This design was run with modified .lib files in place of the original ASAP7 PDK's. Gate delays, capacitances and power were changed (see the excerpt below), so these are not the results of the original ASAP7. The PDK's .lef, .gds and wire RC files are unchanged.

===== src/rtl/add_slice_sched_if.sv =====
// Bundle of requester handshake, result and adder-slice signals for add_slice_sched.
// The slave side is the scheduler; the master side is the requesters plus the
// external 2-bit adder slice.
interface add_slice_sched_if #(
    parameter int WIDTH = 8
);
    // requester 0 / 1
    logic             req0;
    logic [WIDTH-1:0] a0;
    logic [WIDTH-1:0] b0;
    logic             cin0;
    logic             req1;
    logic [WIDTH-1:0] a1;
    logic [WIDTH-1:0] b1;
    logic             cin1;
    logic             gnt0;
    logic             gnt1;
    // status and result
    logic             busy;
    logic             done;
    logic             done_id;
    logic [WIDTH-1:0] sum;
    logic             cout;
    // shared external 2-bit adder slice
    logic [1:0]       ax;
    logic [1:0]       ay;
    logic             ac0;
    logic [1:0]       as;
    logic             ac;

    modport slave (
        input  req0, a0, b0, cin0, req1, a1, b1, cin1, as, ac,
        output gnt0, gnt1, busy, done, done_id, sum, cout, ax, ay, ac0
    );

    modport master (
        output req0, a0, b0, cin0, req1, a1, b1, cin1, as, ac,
        input  gnt0, gnt1, busy, done, done_id, sum, cout, ax, ay, ac0
    );
endinterface


===== src/rtl/add_slice_sched.sv =====
// Two-requester adder that time-shares one external 2-bit adder slice.
// A granted request is processed two bits per cycle (LSB digit first), then the
// registered result is presented with a one-cycle done pulse.
module add_slice_sched #(
    parameter int WIDTH = 8
) (
    input  logic              clk,
    input  logic              rst,
    add_slice_sched_if.slave  bus
);
    localparam int N_DIG = WIDTH / 2;
    localparam int K_W   = $clog2(N_DIG);

    typedef enum logic [1:0] {
        S_IDLE = 2'd0,
        S_RUN  = 2'd1,
        S_DONE = 2'd2
    } state_t;

    state_t           r_state;
    state_t           w_state_next;

    logic [K_W-1:0]   r_k;
    logic [WIDTH-1:0] r_a;
    logic [WIDTH-1:0] r_b;
    logic             r_cin;
    logic             r_id;
    logic             r_carry;
    logic             r_last;        // last winner; 1 after reset so req0 wins a tie
    logic [WIDTH-1:0] r_res;
    logic [WIDTH-1:0] r_sum;
    logic             r_cout;
    logic             r_done_id;

    logic             w_win;         // arbitration winner id when any request is up
    logic             w_gnt0;
    logic             w_gnt1;
    logic             w_last_step;
    logic [WIDTH-1:0] w_res_next;
    logic [1:0]       w_adig [N_DIG];
    logic [1:0]       w_bdig [N_DIG];

    // Split operands into 2-bit digits and merge the slice sum into the digit
    // addressed by the step counter.
    for (genvar gi = 0; gi < N_DIG; gi++) begin : g_dig
        assign w_adig[gi] = r_a[2*gi +: 2];
        assign w_bdig[gi] = r_b[2*gi +: 2];
        assign w_res_next[2*gi +: 2] = (r_k == K_W'(gi)) ? bus.as : r_res[2*gi +: 2];
    end

    // A lone request wins; a tie goes to the requester that did not win last.
    assign w_win       = (bus.req0 && bus.req1) ? ~r_last : bus.req1;
    assign w_last_step = (r_k == K_W'(N_DIG - 1));

    // State register.
    always_ff @(posedge clk) begin
        if (rst) begin
            r_state <= S_IDLE;
        end else begin
            r_state <= w_state_next;
        end
    end

    // Next-state and grant decode; reset suppresses grants in its own cycle.
    always_comb begin
        w_state_next = r_state;
        w_gnt0       = 1'b0;
        w_gnt1       = 1'b0;
        case (r_state)
            S_IDLE: begin
                if (!rst && (bus.req0 || bus.req1)) begin
                    w_state_next = S_RUN;
                    w_gnt0       = ~w_win;
                    w_gnt1       = w_win;
                end
            end
            S_RUN: begin
                if (w_last_step) begin
                    w_state_next = S_DONE;
                end
            end
            S_DONE: begin
                w_state_next = S_IDLE;
            end
            default: begin
                w_state_next = S_IDLE;
            end
        endcase
    end

    // Operand latch, digit-serial accumulation and result capture.
    always_ff @(posedge clk) begin
        if (rst) begin
            r_k       <= '0;
            r_a       <= '0;
            r_b       <= '0;
            r_cin     <= 1'b0;
            r_id      <= 1'b0;
            r_carry   <= 1'b0;
            r_last    <= 1'b1;
            r_res     <= '0;
            r_sum     <= '0;
            r_cout    <= 1'b0;
            r_done_id <= 1'b0;
        end else begin
            case (r_state)
                S_IDLE: begin
                    if (w_gnt0 || w_gnt1) begin
                        r_a     <= w_gnt1 ? bus.a1   : bus.a0;
                        r_b     <= w_gnt1 ? bus.b1   : bus.b0;
                        r_cin   <= w_gnt1 ? bus.cin1 : bus.cin0;
                        r_id    <= w_gnt1;
                        r_last  <= w_gnt1;
                        r_k     <= '0;
                        r_carry <= 1'b0;
                    end
                end
                S_RUN: begin
                    r_res   <= w_res_next;
                    r_carry <= bus.ac;
                    if (w_last_step) begin
                        r_k       <= '0;
                        r_sum     <= w_res_next;
                        r_cout    <= bus.ac;
                        r_done_id <= r_id;
                    end else begin
                        r_k <= r_k + K_W'(1);
                    end
                end
                default: begin
                end
            endcase
        end
    end

    // Slice drive is only active while stepping; zero otherwise.
    assign bus.ax  = (r_state == S_RUN) ? w_adig[r_k] : 2'b00;
    assign bus.ay  = (r_state == S_RUN) ? w_bdig[r_k] : 2'b00;
    assign bus.ac0 = (r_state == S_RUN) ? ((r_k == '0) ? r_cin : r_carry) : 1'b0;

    assign bus.gnt0    = w_gnt0;
    assign bus.gnt1    = w_gnt1;
    assign bus.busy    = (r_state != S_IDLE);
    assign bus.done    = (r_state == S_DONE);
    assign bus.sum     = r_sum;
    assign bus.cout    = r_cout;
    assign bus.done_id = r_done_id;
endmodule

===== src/flat_wrapper.sv =====
// flat-port wrapper written by rule: the top's interface ports become plain ports
module add_slice_sched_flat 
#(
    parameter int WIDTH = 8
)
  (clk, rst, bus_req0, bus_a0, bus_b0, bus_cin0, bus_req1, bus_a1, bus_b1, bus_cin1, bus_as, bus_ac, bus_gnt0, bus_gnt1, bus_busy, bus_done, bus_done_id, bus_sum, bus_cout, bus_ax, bus_ay, bus_ac0);
  add_slice_sched_if #(.WIDTH(WIDTH)) bus_i ();
  input  logic clk;
  input  logic rst;
  input wire logic [$bits(bus_i.req0)-1:0] bus_req0;
  input wire logic [$bits(bus_i.a0)-1:0] bus_a0;
  input wire logic [$bits(bus_i.b0)-1:0] bus_b0;
  input wire logic [$bits(bus_i.cin0)-1:0] bus_cin0;
  input wire logic [$bits(bus_i.req1)-1:0] bus_req1;
  input wire logic [$bits(bus_i.a1)-1:0] bus_a1;
  input wire logic [$bits(bus_i.b1)-1:0] bus_b1;
  input wire logic [$bits(bus_i.cin1)-1:0] bus_cin1;
  input wire logic [$bits(bus_i.as)-1:0] bus_as;
  input wire logic [$bits(bus_i.ac)-1:0] bus_ac;
  output wire logic [$bits(bus_i.gnt0)-1:0] bus_gnt0;
  output wire logic [$bits(bus_i.gnt1)-1:0] bus_gnt1;
  output wire logic [$bits(bus_i.busy)-1:0] bus_busy;
  output wire logic [$bits(bus_i.done)-1:0] bus_done;
  output wire logic [$bits(bus_i.done_id)-1:0] bus_done_id;
  output wire logic [$bits(bus_i.sum)-1:0] bus_sum;
  output wire logic [$bits(bus_i.cout)-1:0] bus_cout;
  output wire logic [$bits(bus_i.ax)-1:0] bus_ax;
  output wire logic [$bits(bus_i.ay)-1:0] bus_ay;
  output wire logic [$bits(bus_i.ac0)-1:0] bus_ac0;
  assign bus_i.req0 = bus_req0;
  assign bus_i.a0 = bus_a0;
  assign bus_i.b0 = bus_b0;
  assign bus_i.cin0 = bus_cin0;
  assign bus_i.req1 = bus_req1;
  assign bus_i.a1 = bus_a1;
  assign bus_i.b1 = bus_b1;
  assign bus_i.cin1 = bus_cin1;
  assign bus_i.as = bus_as;
  assign bus_i.ac = bus_ac;
  assign bus_gnt0 = bus_i.gnt0;
  assign bus_gnt1 = bus_i.gnt1;
  assign bus_busy = bus_i.busy;
  assign bus_done = bus_i.done;
  assign bus_done_id = bus_i.done_id;
  assign bus_sum = bus_i.sum;
  assign bus_cout = bus_i.cout;
  assign bus_ax = bus_i.ax;
  assign bus_ay = bus_i.ay;
  assign bus_ac0 = bus_i.ac0;
  add_slice_sched #(.WIDTH(WIDTH)) u_core (.clk(clk), .rst(rst), .bus(bus_i));
endmodule

===== config.mk =====
export PLATFORM = asap7
export DESIGN_NAME = add_slice_sched_flat
export DESIGN_NICKNAME = d
export VERILOG_FILES = /design/src/rtl/add_slice_sched_if.sv /design/src/rtl/add_slice_sched.sv /design/src/flat_wrapper.sv
export SDC_FILE = /design/constraint.sdc
export NUM_CORES = 1
export LEC_CHECK = 0
export BC_NLDM_LIB_FILES = /design/modified/asap7sc7p5t_AO_RVT_FF_nldm_211120.lib /design/modified/asap7sc7p5t_INVBUF_RVT_FF_nldm_220122.lib /design/modified/asap7sc7p5t_OA_RVT_FF_nldm_211120.lib /design/modified/asap7sc7p5t_SIMPLE_RVT_FF_nldm_211120.lib /design/modified/asap7sc7p5t_SEQ_RVT_FF_nldm_220123.lib
export BUFFER_PORTS_ARGS = -buffer_cell BUFx2_ASAP7_75t_R
export CAP_MARGIN = 25
export CORE_ASPECT_RATIO = 0.9
export CORE_MARGIN = 1
export CORE_UTILIZATION = 25
export CORNER = BC
export CTS_CLUSTER_DIAMETER = 30
export DETAILED_ROUTE_END_ITERATION = 10
export GPL_ROUTABILITY_DRIVEN = 0
export MAX_ROUTING_LAYER = M5
export SKIP_LAST_GASP = 1
export SLEW_MARGIN = 15
export SYNTH_ARGS = -nofsm -noshare
export SYNTH_HDL_FRONTEND = slang
export SYNTH_SLANG_ARGS = --single-unit

===== constraint.sdc =====
# times in ps, capacitances in fF
create_clock -name clk -period 190 [get_ports clk]
set_clock_uncertainty 20 [all_clocks]
set_input_delay 9.5 -clock clk [delete_from_list [all_inputs] [get_ports clk]]
set_output_delay 9.5 -clock clk [all_outputs]
set_load 0.5 [all_outputs]

===== asap7_excerpts/config.mk =====
# Excerpt of asap7/config.mk
# A value set with ?= is a default, which the design's own settings replace.
export DONT_USE_CELLS          = *x1p*_ASAP7* *xp*_ASAP7*
export DONT_USE_CELLS          += SDF* ICG*
export MIN_ROUTING_LAYER       ?= M2
export MIN_CLK_ROUTING_LAYER   ?= M4
export MAX_ROUTING_LAYER       ?= M7

===== asap7_excerpts/tech.lef =====
# Excerpt of asap7/lef/asap7_tech_1x_201209.lef
LAYER M2
  TYPE ROUTING ;
  DIRECTION HORIZONTAL ;
  WIDTH 0.018 ;
  PITCH 0.045 0.036 ;
END M2
LAYER M3
  TYPE ROUTING ;
  DIRECTION VERTICAL ;
  PITCH 0.036 ;
  WIDTH 0.018 ;
END M3
LAYER M4
  TYPE ROUTING ;
  DIRECTION HORIZONTAL ;
  PITCH 0.048 ;
  WIDTH 0.024 ;
END M4
LAYER M5
  TYPE ROUTING ;
  DIRECTION VERTICAL ;
  PITCH 0.048 ;
  WIDTH 0.024 ;
END M5
LAYER M6
  TYPE ROUTING ;
  DIRECTION HORIZONTAL ;
  PITCH 0.064 ;
  WIDTH 0.032 ;
END M6
LAYER M7
  TYPE ROUTING ;
  DIRECTION VERTICAL ;
  PITCH 0.064 ;
  WIDTH 0.032 ;
  TYPE ROUTING ;
  DIRECTION VERTICAL ;
END M7
# Excerpt of asap7/lef/asap7sc7p5t_28_R_1x_220121a.lef
SITE asap7sc7p5t
  CLASS CORE ;
  SIZE 0.054 BY 0.270 ;
END asap7sc7p5t

===== asap7_excerpts/setRC.tcl =====
# Excerpt of asap7/setRC.tcl
# kohm/um and fF/um, for estimates until the routed wires are extracted.
set_layer_rc -layer M2 -resistance 4.62311E-02 -capacitance 1.84542E-01
set_layer_rc -layer M3 -resistance 3.63251E-02 -capacitance 1.53955E-01
set_layer_rc -layer M4 -resistance 2.03083E-02 -capacitance 1.89434E-01
set_layer_rc -layer M5 -resistance 1.93005E-02 -capacitance 1.71593E-01
set_layer_rc -layer M6 -resistance 1.18619E-02 -capacitance 1.76146E-01
set_layer_rc -layer M7 -resistance 1.25311E-02 -capacitance 1.47030E-01
set_wire_rc -signal -resistance 3.23151E-02 -capacitance 1.73323E-01
set_wire_rc -clock -resistance 5.13971E-02 -capacitance 1.44549E-01

===== asap7_excerpts/modified/cells.lib =====
/* modified .lib: these are not the original PDK's values */
/* An excerpt, not the whole library; the values are the modified ones that the flow read. Cells:
   for some kinds of gate, the type with the most instances after synthesis of the first run. It
   also covers part of the worst setup path after layout of the first run. Delay tables are given
   for some arcs of that path, cut to the rows and columns near its slews and loads. The other
   tables are samples, cut to their first index points. Units and nominal conditions, the same in
   each file, are given once. Everything else is left out. */
/* /design/modified/asap7sc7p5t_AO_RVT_FF_nldm_211120.lib (modified) */
library (asap7sc7p5t_AO_RVT_FF_nldm_211120) {
  delay_model : table_lookup;
  capacitive_load_unit (1,ff);
  leakage_power_unit : "1pW";
  time_unit : "1ps";
  voltage_unit : "1V";
  input_threshold_pct_fall : 50;
  input_threshold_pct_rise : 50;
  nom_voltage : 0.77;
  output_threshold_pct_fall : 50;
  output_threshold_pct_rise : 50;
  slew_lower_threshold_pct_fall : 10;
  slew_lower_threshold_pct_rise : 10;
  slew_upper_threshold_pct_fall : 90;
  slew_upper_threshold_pct_rise : 90;
  lu_table_template (delay_template_7x7_x1) {
    variable_1 : input_net_transition;
    variable_2 : total_output_net_capacitance;
  }
  power_lut_template (power_template_7x7_x1) {
    variable_1 : input_transition_time;
    variable_2 : total_output_net_capacitance;
  }
  cell (AOI21x1_ASAP7_75t_R) {
    area : 0.11664;
    leakage_power () {
      value : 106.646;
    }
    pin (Y) {
      direction : output;
      function : "(!A1 * !B) + (!A2 * !B)";
      max_capacitance : 23.04;
      timing () {
        related_pin : "A1";
        timing_sense : negative_unate;
        timing_type : combinational;
        cell_rise (delay_template_7x7_x1) {
          index_1 ("5, 10, 20");
          index_2 ("0.36, 0.72");
          values ( \
            "5.01324, 5.88367", \
            "5.80301, 6.77067", \
            "6.88356, 7.99777" \
          );
        }
      }
      internal_power () {
        related_pin : "B";
        when : "(!A1 * !A2)";
        rise_power (power_template_7x7_x1) {
          index_1 ("5, 10");
          index_2 ("0.36, 0.72");
          values ( \
            "0.230608, 0.234003", \
            "0.226727, 0.228611" \
          );
        }
      }
    }
    pin (A1) {
      direction : input;
      capacitance : 1.25219;
    }
    pin (A2) {
      direction : input;
      capacitance : 1.10067;
    }
    pin (B) {
      direction : input;
      capacitance : 1.25404;
    }
  }
}
/* /design/modified/asap7sc7p5t_INVBUF_RVT_FF_nldm_220122.lib (modified) */
library (asap7sc7p5t_INVBUF_RVT_FF_nldm_211120) {
  lu_table_template (delay_template_7x7_x1) {
    variable_1 : input_net_transition;
    variable_2 : total_output_net_capacitance;
  }
  cell (BUFx2_ASAP7_75t_R) {
    area : 0.0729;
    leakage_power () {
      value : 136.556;
    }
    pin (Y) {
      direction : output;
      function : "A";
      max_capacitance : 92.16;
      timing () {
        related_pin : "A";
        timing_sense : positive_unate;
        timing_type : combinational;
        cell_fall (delay_template_7x7_x1) {
          index_1 ("5, 10, 20, 40, 80");
          index_2 ("1.44, 2.88, 5.76, 11.52");
          values ( \
            "15.5383, 18.1024, 22.5284, 30.5811", \
            "17.4383, 20.0043, 24.3963, 32.4466", \
            "21.064, 23.6401, 28.0352, 36.0366", \
            "26.5792, 29.3054, 33.8504, 41.9569", \
            "34.2596, 37.1988, 41.8689, 50.1998" \
          );
        }
      }
    }
    pin (A) {
      direction : input;
      capacitance : 0.663598;
    }
  }
  cell (INVx1_ASAP7_75t_R) {
    area : 0.04374;
    leakage_power () {
      value : 41.4226;
    }
    pin (Y) {
      direction : output;
      function : "!A";
      max_capacitance : 46.08;
      timing () {
        related_pin : "A";
        timing_sense : negative_unate;
        timing_type : combinational;
        cell_rise (delay_template_7x7_x1) {
          index_1 ("5, 10");
          index_2 ("0.72, 1.44, 2.88");
          values ( \
            "4.06697, 5.61338, 8.64149", \
            "5.22433, 6.9302, 9.94468" \
          );
        }
      }
    }
    pin (A) {
      direction : input;
      capacitance : 0.642693;
    }
  }
}
/* /design/modified/asap7sc7p5t_OA_RVT_FF_nldm_211120.lib (modified) */
library (asap7sc7p5t_OA_RVT_FF_nldm_211120) {
  lu_table_template (delay_template_7x7_x1) {
    variable_1 : input_net_transition;
    variable_2 : total_output_net_capacitance;
  }
  power_lut_template (power_template_7x7_x1) {
    variable_1 : input_transition_time;
    variable_2 : total_output_net_capacitance;
  }
  cell (OA211x2_ASAP7_75t_R) {
    area : 0.11664;
    leakage_power () {
      value : 99.9817;
    }
    pin (Y) {
      direction : output;
      function : "(A1 * B * C) + (A2 * B * C)";
      max_capacitance : 92.16;
      timing () {
        related_pin : "A2";
        timing_sense : positive_unate;
        timing_type : combinational;
        cell_fall (delay_template_7x7_x1) {
          index_1 ("20, 40");
          index_2 ("1.44, 2.88");
          values ( \
            "20.761, 22.9344", \
            "25.1587, 27.3144" \
          );
        }
      }
      internal_power () {
        related_pin : "C";
        when : "(!A1 * A2 * B)";
        rise_power (power_template_7x7_x1) {
          index_1 ("5, 10, 20");
          index_2 ("1.44, 2.88, 5.76");
          values ( \
            "0.290245, 0.297833, 0.309511", \
            "0.287554, 0.294884, 0.306664", \
            "0.284213, 0.290406, 0.294018" \
          );
        }
      }
    }
    pin (A1) {
      direction : input;
      capacitance : 0.497873;
    }
    pin (A2) {
      direction : input;
      capacitance : 0.524785;
    }
    pin (B) {
      direction : input;
      capacitance : 0.402056;
    }
    pin (C) {
      direction : input;
      capacitance : 0.41148;
    }
  }
  cell (OA21x2_ASAP7_75t_R) {
    area : 0.10206;
    pin (Y) {
      direction : output;
      function : "(A1 * B) + (A2 * B)";
      max_capacitance : 92.16;
      timing () {
        related_pin : "A1";
        timing_sense : positive_unate;
        timing_type : combinational;
        cell_fall (delay_template_7x7_x1) {
          index_1 ("5, 10, 20");
          index_2 ("1.44, 2.88");
          values ( \
            "13.2513, 15.19", \
            "14.0834, 16.0182", \
            "15.7987, 17.7275" \
          );
        }
      }
    }
    pin (A1) {
      direction : input;
      capacitance : 0.568888;
    }
    pin (A2) {
      direction : input;
      capacitance : 0.596611;
    }
    pin (B) {
      direction : input;
      capacitance : 0.585415;
    }
  }
}
/* /design/modified/asap7sc7p5t_SIMPLE_RVT_FF_nldm_211120.lib (modified) */
library (asap7sc7p5t_SIMPLE_RVT_FF_nldm_250407) {
  lu_table_template (delay_template_7x7) {
    variable_1 : input_net_transition;
    variable_2 : total_output_net_capacitance;
  }
  cell (AND2x2_ASAP7_75t_R) {
    area : 0.08748;
    cell_leakage_power : 79.5089;
    leakage_power () {
      value : 79.5089;
    }
    pin (Y) {
      direction : output;
      function : "(A * B)";
      max_capacitance : 92.16;
      timing () {
        related_pin : "A";
        timing_sense : positive_unate;
        timing_type : combinational;
        cell_rise (delay_template_7x7) {
          index_1 ("5, 10");
          index_2 ("1.44, 2.88, 5.76");
          values ( \
            "11.1414, 13.0492, 16.3401", \
            "11.8851, 13.791, 17.0776" \
          );
        }
      }
    }
    pin (A) {
      direction : input;
      capacitance : 0.571182;
    }
    pin (B) {
      direction : input;
      capacitance : 0.582781;
    }
  }
  cell (NAND2x1_ASAP7_75t_R) {
    area : 0.08748;
    cell_leakage_power : 59.8787;
    leakage_power () {
      value : 59.8787;
    }
    pin (Y) {
      direction : output;
      function : "(!A) + (!B)";
      max_capacitance : 46.08;
      timing () {
        related_pin : "A";
        timing_sense : negative_unate;
        timing_type : combinational;
        cell_rise (delay_template_7x7) {
          index_1 ("5, 10");
          index_2 ("0.72, 1.44");
          values ( \
            "5.73866, 7.22033", \
            "6.95155, 8.44207" \
          );
        }
      }
    }
    pin (A) {
      direction : input;
      capacitance : 1.32715;
    }
    pin (B) {
      direction : input;
      capacitance : 1.32908;
    }
  }
  cell (NOR2x1_ASAP7_75t_R) {
    area : 0.08748;
    cell_leakage_power : 44.4967;
    leakage_power () {
      value : 44.4967;
    }
    pin (Y) {
      direction : output;
      function : "(!A * !B)";
      max_capacitance : 46.08;
      timing () {
        related_pin : "A";
        timing_sense : negative_unate;
        timing_type : combinational;
        cell_rise (delay_template_7x7) {
          index_1 ("5, 10, 20");
          index_2 ("0.72, 1.44");
          values ( \
            "7.2763, 9.30214", \
            "8.58328, 10.6738", \
            "10.2671, 12.7595" \
          );
        }
      }
    }
    pin (A) {
      direction : input;
      capacitance : 1.49253;
    }
    pin (B) {
      direction : input;
      capacitance : 1.51274;
    }
  }
  cell (OR3x1_ASAP7_75t_R) {
    area : 0.08748;
    cell_leakage_power : 86.64;
    leakage_power () {
      value : 86.64;
    }
    pin (Y) {
      direction : output;
      function : "(A) + (B) + (C)";
      max_capacitance : 46.08;
      timing () {
        related_pin : "A";
        timing_sense : positive_unate;
        timing_type : combinational;
        cell_rise (delay_template_7x7) {
          index_1 ("5, 10");
          index_2 ("0.72, 1.44");
          values ( \
            "8.88712, 10.7388", \
            "10.1391, 11.9931" \
          );
        }
      }
    }
    pin (A) {
      direction : input;
      capacitance : 0.679843;
    }
    pin (B) {
      direction : input;
      capacitance : 0.637714;
    }
    pin (C) {
      direction : input;
      capacitance : 0.672119;
    }
  }
}
/* /design/modified/asap7sc7p5t_SEQ_RVT_FF_nldm_220123.lib (modified) */
library (asap7sc7p5t_SEQ_RVT_FF_nldm_220123) {
  lu_table_template (delay_template_7x7) {
    variable_1 : input_net_transition;
    variable_2 : total_output_net_capacitance;
  }
  power_lut_template (passive_power_template_7x1) {
    variable_1 : input_transition_time;
  }
  cell (DFFHQNx1_ASAP7_75t_R) {
    area : 0.2916;
    leakage_power () {
      value : 146.177;
    }
    pin (QN) {
      direction : output;
      function : "IQN";
      max_capacitance : 46.08;
    }
    pin (CLK) {
      direction : input;
      capacitance : 0.704713;
      internal_power () {
        when : "(!D * !QN)";
        fall_power (passive_power_template_7x1) {
          index_1 ("5, 10");
          values ( \
            "0.598549, 0.593718" \
          );
        }
      }
    }
    pin (D) {
      direction : input;
      capacitance : 0.838823;
    }
    ff (IQN,IQNN) {
      clocked_on : "CLK";
      next_state : "!D";
    }
  }
  cell (DFFHQNx2_ASAP7_75t_R) {
    area : 0.30618;
    pin (QN) {
      direction : output;
      function : "IQN";
      max_capacitance : 92.16;
      timing () {
        related_pin : "CLK";
        timing_sense : non_unate;
        timing_type : rising_edge;
        cell_fall (delay_template_7x7) {
          index_1 ("10, 20, 40");
          index_2 ("2.88, 5.76");
          values ( \
            "51.4571, 58.8292", \
            "54.546, 61.9172", \
            "59.0117, 66.3783" \
          );
        }
      }
    }
    pin (CLK) {
      direction : input;
      capacitance : 0.704645;
    }
    pin (D) {
      direction : input;
      capacitance : 0.839097;
    }
    ff (IQN,IQNN) {
      clocked_on : "CLK";
      next_state : "!D";
    }
  }
}

# results with the modified .lib
* The excerpt's cells in the synthesized netlist of the first run *
instances and area
  cell                           count  total area (um^2)
  OA211x2                        42     4.899
  DFFHQNx1                       40     11.664
  AOI21x1                        36     4.199
  NAND2x1                        28     2.449
  INVx1                          26     1.137
  BUFx2                          10     0.729
  OA21x2                         6      0.612
  NOR2x1                         5      0.437
  AND2x2                         4      0.350
  OR3x1                          4      0.350
  types not in the excerpt (11)  44     4.418
  all cells                      245    31.245

* Slew, load and delay along the final worst setup path of the first run *
Loads are pin plus wire capacitance. Wire resistance can move a delay away from a plain table lookup.

launch
  path kind = register to output
  launch clock arrival = 52.3 ps

arc by arc
  cell      pins       edge in and out  input wire delay (ps)  input slew (ps)  load (fF)  arc delay (ps)
  DFFHQNx2  CLK to QN  rise to fall     0.0                    25.3             4.20       58.9
  BUFx2     A to Y     fall to fall     0.4                    28.7             5.92       30.6
  OA211x2   A2 to Y    fall to fall     0.2                    21.7             0.59       19.8
  OA21x2    A1 to Y    fall to fall     0.0                    7.0              1.08       13.1
  BUFx2     A to Y     fall to fall     0.1                    5.6              0.69       14.4

end of the path
  arrival time = 190.0 ps
  data required time = 160.5 ps
  setup slack = -29.5 ps

# results with the modified .lib
==> results.py, run 1 <==
metrics = {
    "detailed_routing": {
        "routed_via_density": 5.68,
        "routed_wl_um": 821,
        "antenna_left": 0,
        "drt_first_iter_violations": 83,
        "drt_pass1_iterations": 3,
        "detailed_route_via_count": 2974,
        "post_drt_wl_per_cell_um": 1.57,
        "count_of_unresolved_drc_violations_after_routing": 0,
    },
    "yosys": {
        "yosysUniqueCellTypes": 21,
        "ys_seq_elements": 40,
        "ys_warn_count": 1,
        "synth.avg_cell_area_um2": 0.128,
        "mappedNetlistArea_um2": 31.2,
        "postSynthNetCount": 286,
        "synth-seq-area-share_pct": 37.3,
        "post_synth_inst_count": 245,
    },
    "die": {
        "die_h_um": 12.6,
        "die_w_um": 13.8,
        "placeableCoreArea_um2": 120,
        "initial_utilization_pct": 26.0,
        "die-area_um2": 174,
        "placement_rows": 38,
        "design.portCount": 60,
    },
    "timing": {
        "worst_slack_ps": -29.5,
        "final_period_minus_worst_setup_slack_ps": 219,
        "slew-limit-headroom_pct": 85.8,
        "tightest_slew_ps": 45.3,
        "rsz0062_at_grt": "true",
        "finalHoldWorstSlack_ps": 0.212,
        "slew_viol_final": 0,
        "finalHoldViolCount": 0,
        "timing.fmax_ghz": 4.56,
        "period_share_pct": 116,
        "final-setup-viol-count": 16,
    },
    "layout": {
        "layout_commonest_cell": "BUFx2_ASAP7_75t_R",
        "synthToLayoutAreaGrowth_pct": 59.0,
        "fillers": 590,
        "post_route_cells_drive_above_1_share_pct": 65.4,
        "antenna_cells": 0,
        "finish.utilization_pct": 41.3,
        "finish.net_count": 488,
        "finalNonFillerCells": 524,
        "mostFrequentLayoutCells": "181 x BUFx2_ASAP7_75t_R, 42 x OA211x2_ASAP7_75t_R, 36 x AOI21x1_ASAP7_75t_R, 36 x DFFHQNx1_ASAP7_75t_R",
    },
    "global_route": {
        "first_global_vias": 2804,
        "grt-ovfl-total": 0,
        "global_route_wire_length_before_repair_um": 1270,
        "global_route.usage.total_pct": 7.14,
        "maximum_number_of_pins_on_one_net_before_global_route_repair": 22,
    },
    "power_and_ir_drop": {
        "clockPowerShare_pct": 32.2,
        "p_switching_mw": 0.296,
        "combinational_power_share_pct": 34.3,
        "pwr_density_cell_mw_per_mm2": 18600,
        "seq_power_share_pct": 33.4,
        "internal_power_mw": 0.627,
        "vdd.ir_drop.worst_uv": 3760,
        "switching_share_of_power_pct": 32.0,
        "cellLeakagePower_nw": 39.6,
    },
    "clock_network": {
        "htree_levels": 2,
        "tritoncts": "done",
        "worst_skew_pair_latency_ps": 52,
        "clk_pin_slew_worst_paths_ps": 25,
        "clock_tree.buffer_depth": 2,
        "clk_root_buffer_cell": "BUFx4_ASAP7_75t_R",
        "clkSinkCount": 40,
        "cts-buffers-inserted": 5,
    },
    "placement": {
        "dp.final_hpwl_um": 520,
        "buffer_ports.inserted": 59,
        "placed_cells_incl_taps": 373,
    },
    "setup_path": {
        "critical_path_class": "reg2out",
        "critPathRequiredTime_ps": 161,
        "critical_path.cell_chain": "BUFx2 > OA211x2 > OA21x2 > BUFx2",
        "cp_data_arrival_time_ps": 190,
        "crit_path_max_incr_delay_ps": 59,
        "critPathLaunchType": "register",
        "critPathSlowestCell": "DFFHQNx2_ASAP7_75t_R",
        "critical_path.max_fanout": 9,
        "endpoint_kind": "primary output",
        "worst_path_most_repeated_cell": "BUFx2_ASAP7_75t_R",
    },
    "worst_hold_path": {
        "min_delay_worst_type": "in2reg",
    },
    "outcome": {
        "violations_in_the_final_reports": "setup timing",
        "run_status": "complete, but fails checks",
    },
    "flow_run": {
        "max_cap_viol_count": 0,
    },
}
stage by stage:
stage	area (um^2)	total power [mW]	setup WS (ps)	TNS, ps
floorplan	31.2	0.482	2.30	0
global placement	37.2	0.533	-2.72	-2.72
detailed placement	37.2	0.535	-4.61	-4.61
CTS	46.7	0.896	-27.5	-194
global route	49.7	0.951	-33.3	-323
finish	49.7	0.923	-29.5	-250
critical path, delay by kind of cell, from the launching register on:
kind | cells | cell delay (ps)
AO/OA/AOI/OAI | 2 | 33
flip-flops | 1 | 59
buffers and inverters | 2 | 45
cells in the mapped netlist:
cell	instances	area, um^2
NOR2x1_ASAP7_75t_R	5	0.437
INVx2_ASAP7_75t_R	1	0.0583
AO32x1_ASAP7_75t_R	1	0.117
OA21x2_ASAP7_75t_R	6	0.612
OA211x2_ASAP7_75t_R	42	4.90
AO21x1_ASAP7_75t_R	20	1.75
OAI21x1_ASAP7_75t_R	1	0.117
OR3x1_ASAP7_75t_R	4	0.350
BUFx6f_ASAP7_75t_R	6	0.875
OR2x2_ASAP7_75t_R	2	0.175
NAND2x1_ASAP7_75t_R	28	2.45
AOI21x1_ASAP7_75t_R	36	4.20
OR4x1_ASAP7_75t_R	3	0.306
AND4x1_ASAP7_75t_R	2	0.204
DFFHQNx1_ASAP7_75t_R	40	11.7
AND2x2_ASAP7_75t_R	4	0.350
NAND2x2_ASAP7_75t_R	1	0.146
BUFx2_ASAP7_75t_R	10	0.729
NOR2x2_ASAP7_75t_R	1	0.146
BUFx3_ASAP7_75t_R	6	0.525
INVx1_ASAP7_75t_R	26	1.14
state kept, by name, summed over array words and instances, names as in the netlist, 2 cells and up:
| signal | flops |
|---|---|
| u_core.r_a | 8 |
| u_core.r_k | 2 |
| u_core.r_res | 6 |
| u_core.bus.sum | 8 |
| u_core.r_b | 8 |
| u_core.r_state | 2 |
logic make-up (layout without fill, tap and decap cells):
family                 Yosys count  in the layout  synth area share, %
flip-flops                      40             40                 37.3
AO/OA/AOI/OAI                  106            106                 37.4
AND/OR/NAND/NOR                 50             50                 14.6
buffers and inverters           49            252                 10.6
cell type report:
class	instances	area, um^2	share of cell area (%)
Tap cell	76	2.22	4.46
Sequential cell	40	11.7	23.6
Timing Repair Buffer	217	16.9	34.0
Inverter	27	1.25	2.52
Multi-Input combinational cell	156	16.5	33.2
Clock buffer	8	1.12	2.26
power by group through the flow:
stage | clock, mW | sequential, mW | combinational (mW)
floorplan | 0 | 0.317 | 0.165
global placement | 0 | 0.320 | 0.213
detailed placement | 0 | 0.320 | 0.215
CTS | 0.299 | 0.308 | 0.290
global route | 0.309 | 0.310 | 0.331
finish | 0.297 | 0.309 | 0.317
path summary, 6_finish.rpt:
check	cells after the start	slack (ps)	start	endpoint
worst min register to register	2	26	u_core.r_res[1]	u_core.bus.sum[1]
worst min-delay path	6	0.2	bus_req1	u_core.r_k[0]
worst max-delay path	4	-29	u_core.r_k[0]	bus_ay[1]
worst max register to register	7	-14	u_core.r_state[1]	u_core.r_res[3]
layer usage:
layer | vias to the layer above | track usage, % | wire length (um) | part of all wire, %
M7 | - | - | 0 | 0
M6 | 0 | - | 0 | 0
M5 | 0 | 2.48 | 52 | 6.3
M4 | 53 | 1.40 | 47 | 5.7
M3 | 131 | 10.9 | 396 | 48
M2 | 1537 | 11.9 | 325 | 40
M1 | 1253 | - | - | -
timing repair:
item | 4_1_cts | 5_1_grt
endpoints found under the hold margin | 33 | 8
gates cloned | 0 | 1
setup endpoints to repair | 9 | 31
hold buffers | 102 | 23
pin swaps | 2 | 7
setup buffers | 7 | 11
resized for setup | 11 | 13
Note: power is estimated with default switching activity, not from simulation.
==> run 2, diff against run 1 <==
--- a/config.mk
+++ b/config.mk
@@ -9,7 +9,6 @@
 export BUFFER_PORTS_ARGS = -buffer_cell BUFx2_ASAP7_75t_R
 export CAP_MARGIN = 25
 export CORE_ASPECT_RATIO = 0.9
-export CORE_MARGIN = 1
 export CORE_UTILIZATION = 25
 export CORNER = BC
 export CTS_CLUSTER_DIAMETER = 30
==> constraint.sdc (replaced) <==
# times in ps, capacitances in fF
create_clock -name clk -period 240 [get_ports clk]
set_clock_uncertainty 20 [all_clocks]
set_input_delay 12 -clock clk [delete_from_list [all_inputs] [get_ports clk]]
set_output_delay 12 -clock clk [all_outputs]
set_load 0.5 [all_outputs]
# results with the modified .lib
==> results.py, run 2 (synthesized netlist as in run 1, its figures left out) <==
metrics = {
    "placement": {
        "placed_cells_incl_taps": 366,
        "buffer_ports.inserted": 59,
        "dp.final_hpwl_um": 511,
    },
    "layout": {
        "layout_commonest_cell": "BUFx2_ASAP7_75t_R",
        "finalNonFillerCells": 481,
        "synthToLayoutAreaGrowth_pct": 45.1,
        "post_route_cells_drive_above_1_share_pct": 60.0,
        "finish.net_count": 445,
        "antenna_cells": 0,
        "mostFrequentLayoutCells": "163 x BUFx2_ASAP7_75t_R, 42 x OA211x2_ASAP7_75t_R, 37 x DFFHQNx1_ASAP7_75t_R",
    },
    "die": {
        "initial_utilization_pct": 26.0,
        "placeableCoreArea_um2": 120,
        "die_h_um": 12.6,
        "die-area_um2": 174,
        "design.portCount": 60,
        "die_w_um": 13.8,
        "placement_rows": 38,
    },
    "power_and_ir_drop": {
        "internal_power_mw": 0.452,
        "switching_share_of_power_pct": 33.0,
        "combinational_power_share_pct": 31.6,
        "seq_power_share_pct": 36.4,
        "pwr_density_cell_mw_per_mm2": 14900,
        "clockPowerShare_pct": 32.0,
        "p_switching_mw": 0.222,
        "vdd.ir_drop.worst_uv": 3370,
        "cellLeakagePower_nw": 33.3,
    },
    "timing": {
        "tns_ps": 0,
        "tightest_slew_ps": 75.8,
        "finalHoldViolCount": 0,
        "slew-limit-headroom_pct": 76.3,
        "final-setup-viol-count": 0,
        "final_period_minus_worst_setup_slack_ps": 232,
        "rsz0062_at_grt": "false",
        "timing.fmax_ghz": 4.30,
        "period_share_pct": 96.8,
        "slew_viol_final": 0,
    },
    "outcome": {
        "run_status": "completed",
    },
    "worst_hold_path": {
        "min_delay_worst_type": "in2reg",
    },
    "detailed_routing": {
        "drt_pass1_iterations": 4,
        "routed_wl_um": 727,
        "drt_first_iter_violations": 36,
        "m4WireLength_um": 48,
        "detailed_route_via_count": 2762,
        "post_drt_wl_per_cell_um": 1.51,
        "antenna_left": 0,
        "drt-m2-wl_um": 298,
        "routed_via_density": 5.74,
        "count_of_unresolved_drc_violations_after_routing": 0,
        "m3RoutedLength_um": 341,
    },
    "global_route": {
        "global_route.usage.total_pct": 6.93,
        "use_m2_pct": 11.7,
        "maximum_number_of_pins_on_one_net_before_global_route_repair": 22,
        "first_global_vias": 2787,
        "grt-ovfl-total": 0,
        "gr_peak_layer": "M2",
        "global_route_wire_length_before_repair_um": 1240,
        "grt_use_m4_pct": 1.65,
        "grt_m3_use_pct": 10.4,
    },
    "setup_path": {
        "critPathRequiredTime_ps": 208,
        "critical_path_buf_inv_count": 1,
        "critPathLaunchType": "register",
        "endpoint_kind": "primary output",
        "crit_path_max_incr_delay_ps": 64,
        "cp_data_arrival_time_ps": 200,
        "critical_path.cell_chain": "NAND2x2 > OR3x2 > NOR2x2 > BUFx2",
        "critical_path.max_fanout": 18,
        "crit_path_leading_delay_family": "flip-flops",
        "critical_path_class": "reg2out",
        "critPathSlowestCell": "DFFHQNx2_ASAP7_75t_R",
    },
    "flow_run": {
        "max_cap_viol_count": 0,
    },
    "clock_network": {
        "worst_skew_pair_latency_ps": 51,
        "cts-buffers-inserted": 5,
        "clock_tree.buffer_depth": 2,
        "clk_root_buffer_cell": "BUFx4_ASAP7_75t_R",
        "htree_levels": 2,
        "clk_pin_slew_worst_paths_ps": 25,
        "tritoncts": "done",
        "clkSinkCount": 40,
    },
}
run 2: cell types whose count changed in the layout (fill, tap and decap cells not counted), moves of 2 or more:
cell	previous run	this run
AND2x2_ASAP7_75t_R	2	4
BUFx6f_ASAP7_75t_R	11	1
AND2x4_ASAP7_75t_R	2	0
AND4x1_ASAP7_75t_R	0	2
INVx1_ASAP7_75t_R	24	26
BUFx3_ASAP7_75t_R	27	9
BUFx2_ASAP7_75t_R	181	163
AND4x2_ASAP7_75t_R	2	0
run 2: power groups by stage:
stage	Sequential [mW]	Combinational [mW]	Clock, mW
floorplan	0.251	0.130	0
global placement	0.254	0.159	0
detailed placement	0.254	0.161	0
CTS	0.246	0.209	0.217
global route	0.247	0.224	0.225
finish	0.246	0.213	0.216
run 2: cell type report:
type                       instances  area (um^2)
tap                               76         2.22
inverter                          27         1.20
clock buffer                       7        0.933
sequential                        40         11.7
timing repair buffer             174         12.9
clock inverter                     1       0.0729
multi-input combinational        156         16.3
fill                             610         74.9
run 2: worst paths after layout:
path	cells past startpoint	start	slack (ps)	to
worst min-delay path	6	bus_req0	2	u_core.r_k[1]
worst min register to register	2	u_core.r_res[1]	26	u_core.bus.sum[1]
worst max register to register	6	u_core.r_k[1]	22	u_core.bus.sum[7]
worst max-delay path	4	u_core.r_state[0]	8	bus_gnt1
run 2: routing by layer:
metal / vias up / share of wire (%)
M1: 1167 / -
M2: 1421 / 41
M3: 128 / 47
M4: 46 / 6.6
M5: 0 / 5.2
M6: 0 / 0
M7: - / 0
run 2: what timing repair did:
action	CTS	global route
hold endpoints to repair	40	3
resized for setup	3	2
cloned	0	0
setup buffers	0	3
hold buffers	101	3
endpoints found under the setup margin	6	6
run 2: worst min-delay path, cell delays in order:
cell	delay, ps
BUFx2_ASAP7_75t_R	12
BUFx2_ASAP7_75t_R	17
OR2x2_ASAP7_75t_R	14
AO21x1_ASAP7_75t_R	11
NAND2x1_ASAP7_75t_R	5
OA211x2_ASAP7_75t_R	17
run 2: metrics by stage:
| stage | hold slack, ps | instance area, um^2 | utilization [%] | power (mW) | setup slack (ps) |
|---|---|---|---|---|---|
| after floorplan | -7.15 | 31.2 | - | 0.382 | 52.3 |
| after global placement | 7.90 | 36.4 | 30.3 | 0.413 | 41.0 |
| after detailed placement | 7.98 | 36.4 | 30.3 | 0.415 | 39.7 |
| after CTS | -4.92 | 44.8 | 37.3 | 0.672 | 0.862 |
| after global routing | 2.19 | 45.3 | 37.7 | 0.696 | 1.15 |
| final | 2.11 | 45.3 | 37.7 | 0.674 | 7.62 |
==> run 3, diff against run 2 <==
--- a/config.mk
+++ b/config.mk
@@ -15,6 +15,7 @@
 export DETAILED_ROUTE_END_ITERATION = 10
 export GPL_ROUTABILITY_DRIVEN = 0
 export MAX_ROUTING_LAYER = M5
+export PLACE_DENSITY = 0.56
 export SKIP_LAST_GASP = 1
 export SLEW_MARGIN = 15
 export SYNTH_ARGS = -nofsm -noshare
# results with the modified .lib
==> results.py, run 3 (synthesized netlist as in run 1, its figures left out) <==
metrics = {
    "worst_hold_path": {
        "min_delay_worst_type": "in2reg",
        "whs_path_depth": 6,
        "timing.hold.worst_endpoint": "u_core.r_k[1]",
        "worst_hold_startpoint": "bus_req0",
    },
    "timing": {
        "tightest_slew_ps": 75.8,
        "final_period_minus_worst_setup_slack_ps": 234,
        "finalHoldWorstSlack_ps": 3.07,
        "timing.fmax_ghz": 4.27,
        "slew_viol_final": 0,
        "period_share_pct": 97.5,
        "rsz0062_at_grt": "true",
        "final-setup-viol-count": 0,
        "finalHoldViolCount": 0,
        "worst_slack_ps": 5.93,
        "slew-limit-headroom_pct": 76.3,
    },
    "flow_run": {
        "max_cap_viol_count": 0,
    },
    "die": {
        "placeableCoreArea_um2": 120,
        "initial_utilization_pct": 26.0,
        "design.portCount": 60,
        "die_h_um": 12.6,
        "die-area_um2": 174,
        "placement_rows": 38,
        "die_w_um": 13.8,
    },
    "clock_network": {
        "clock_tree.buffer_depth": 2,
        "htree_levels": 2,
        "worst_skew_pair_latency_ps": 51,
        "clk_pin_slew_worst_paths_ps": 24,
        "cts-buffers-inserted": 5,
        "tritoncts": "done",
        "cts_setup_buffers": 0,
        "clk_root_buffer_cell": "BUFx4_ASAP7_75t_R",
        "clkSinkCount": 40,
    },
    "global_route": {
        "global_route.usage.total_pct": 6.93,
        "maximum_number_of_pins_on_one_net_before_global_route_repair": 22,
        "first_global_vias": 2772,
        "grt-ovfl-total": 0,
        "global_route_wire_length_before_repair_um": 1220,
    },
    "layout": {
        "synthToLayoutAreaGrowth_pct": 43.2,
        "multi_input_area_um2": 16.3,
        "finish.net_count": 442,
        "finish.utilization_pct": 37.2,
        "antenna_cells": 0,
        "finalNonFillerCells": 477,
        "layout_commonest_cell": "BUFx2_ASAP7_75t_R",
        "post_route_cells_drive_above_1_share_pct": 59.4,
        "mostFrequentLayoutCells": "163 x BUFx2_ASAP7_75t_R, 42 x OA211x2_ASAP7_75t_R, 38 x DFFHQNx1_ASAP7_75t_R",
        "register_area_um2": 11.7,
        "fillers": 589,
    },
    "detailed_routing": {
        "routed_wl_um": 716,
        "count_of_unresolved_drc_violations_after_routing": 0,
        "antenna_left": 0,
        "detailed_route_via_count": 2702,
        "drt_first_iter_violations": 73,
        "drt_pass1_iterations": 2,
        "post_drt_wl_per_cell_um": 1.50,
        "routed_via_density": 5.66,
    },
    "setup_path": {
        "critPathLaunchType": "register",
        "critical_path.max_fanout": 18,
        "rrSetupSlack_ps": 24,
        "reg2reg_to": "u_core.bus.sum[7]",
        "critical_path_class": "reg2out",
        "critical_path.reg2reg.startpoint": "u_core.r_k[1]",
        "reg2reg_depth": 6,
        "cp_data_arrival_time_ps": 202,
        "endpoint_kind": "primary output",
        "critPathRequiredTime_ps": 208,
    },
    "power_and_ir_drop": {
        "vdd.ir_drop.worst_uv": 3110,
        "cellLeakagePower_nw": 32.1,
        "overall_power_after_layout_mw": 0.624,
        "pwr_density_cell_mw_per_mm2": 13900,
    },
    "outcome": {
        "run_status": "completed",
    },
    "placement": {
        "dp.final_hpwl_um": 506,
        "detailedPlace.worstSlack_ps": 39.8,
        "placed_cells_incl_taps": 366,
        "buffer_ports.inserted": 59,
    },
}
==> run 3: cell count changes in the layout (fill, tap and decap cells not counted) <==
cell and change:
BUFx16f_ASAP7_75t_R -1, DFFHQNx1_ASAP7_75t_R +1, DFFHQNx2_ASAP7_75t_R -1, BUFx3_ASAP7_75t_R -3
==> run 3: what timing repair did <==
action / CTS / global route
gates cloned: 0 / 0
hold buffers: 101 / 3
resized for setup: 2 / 2
endpoints found under the setup margin: 3 / 6
endpoints found under the hold margin: 40 / 3
==> run 3: power breakdown <==
part           switching [mW]  internal (mW)  total, mW
Clock                   0.100         0.0672      0.167
Sequential             0.0170          0.229      0.246
Combinational          0.0965          0.114      0.210
Total                   0.214          0.410      0.624
==> run 3: metrics by stage <==
step | TNS (ps) | area [um^2]
2_1_floorplan | 0 | 31.2
3_3_place_gp | 0 | 36.4
3_5_place_dp | 0 | 36.4
4_1_cts | -0.0914 | 44.5
5_1_grt | -1.33 | 44.7
6_report | 0 | 44.7
==> run 3: cell type report <==
cell class	instances	area share [%]
multi-input cells	156	36.4
repair buffers	171	28.3
flip-flops and latches	40	26.1
well taps	76	4.95
inverters	27	2.67
clock buffers	6	1.37
clock inverters	1	0.163
==> run 3: worst max path at each step <==
stage | slack (ps) | start | endpoint
floorplan | 52 | u_core.r_state[0] | u_core.bus.done_id
global placement | 40 | u_core.r_state[1] | bus_gnt1
detailed placement | 40 | u_core.r_state[1] | bus_gnt1
CTS | -0.09 | u_core.r_state[1] | bus_gnt1
global route | -1 | u_core.r_state[0] | bus_gnt1
finish | 6 | u_core.r_state[0] | bus_gnt1
==> run 3: worst max-delay path, cell delays in order, from the launching register on <==
cell	delay, ps
DFFHQNx1_ASAP7_75t_R	68
NAND2x2_ASAP7_75t_R	8
OR3x2_ASAP7_75t_R	39
NOR2x2_ASAP7_75t_R	15
BUFx2_ASAP7_75t_R	19
==> run 3: routing by layer <==
| metal | wire (um) | up-vias | track usage [%] |
|---|---|---|---|
| M1 | - | 1160 | - |
| M2 | 309 | 1388 | 12.1 |
| M3 | 324 | 109 | 10.2 |
| M4 | 38 | 45 | 1.51 |
| M5 | 43 | 0 | 2.20 |
| M6 | 0 | 0 | - |
| M7 | 0 | - | - |
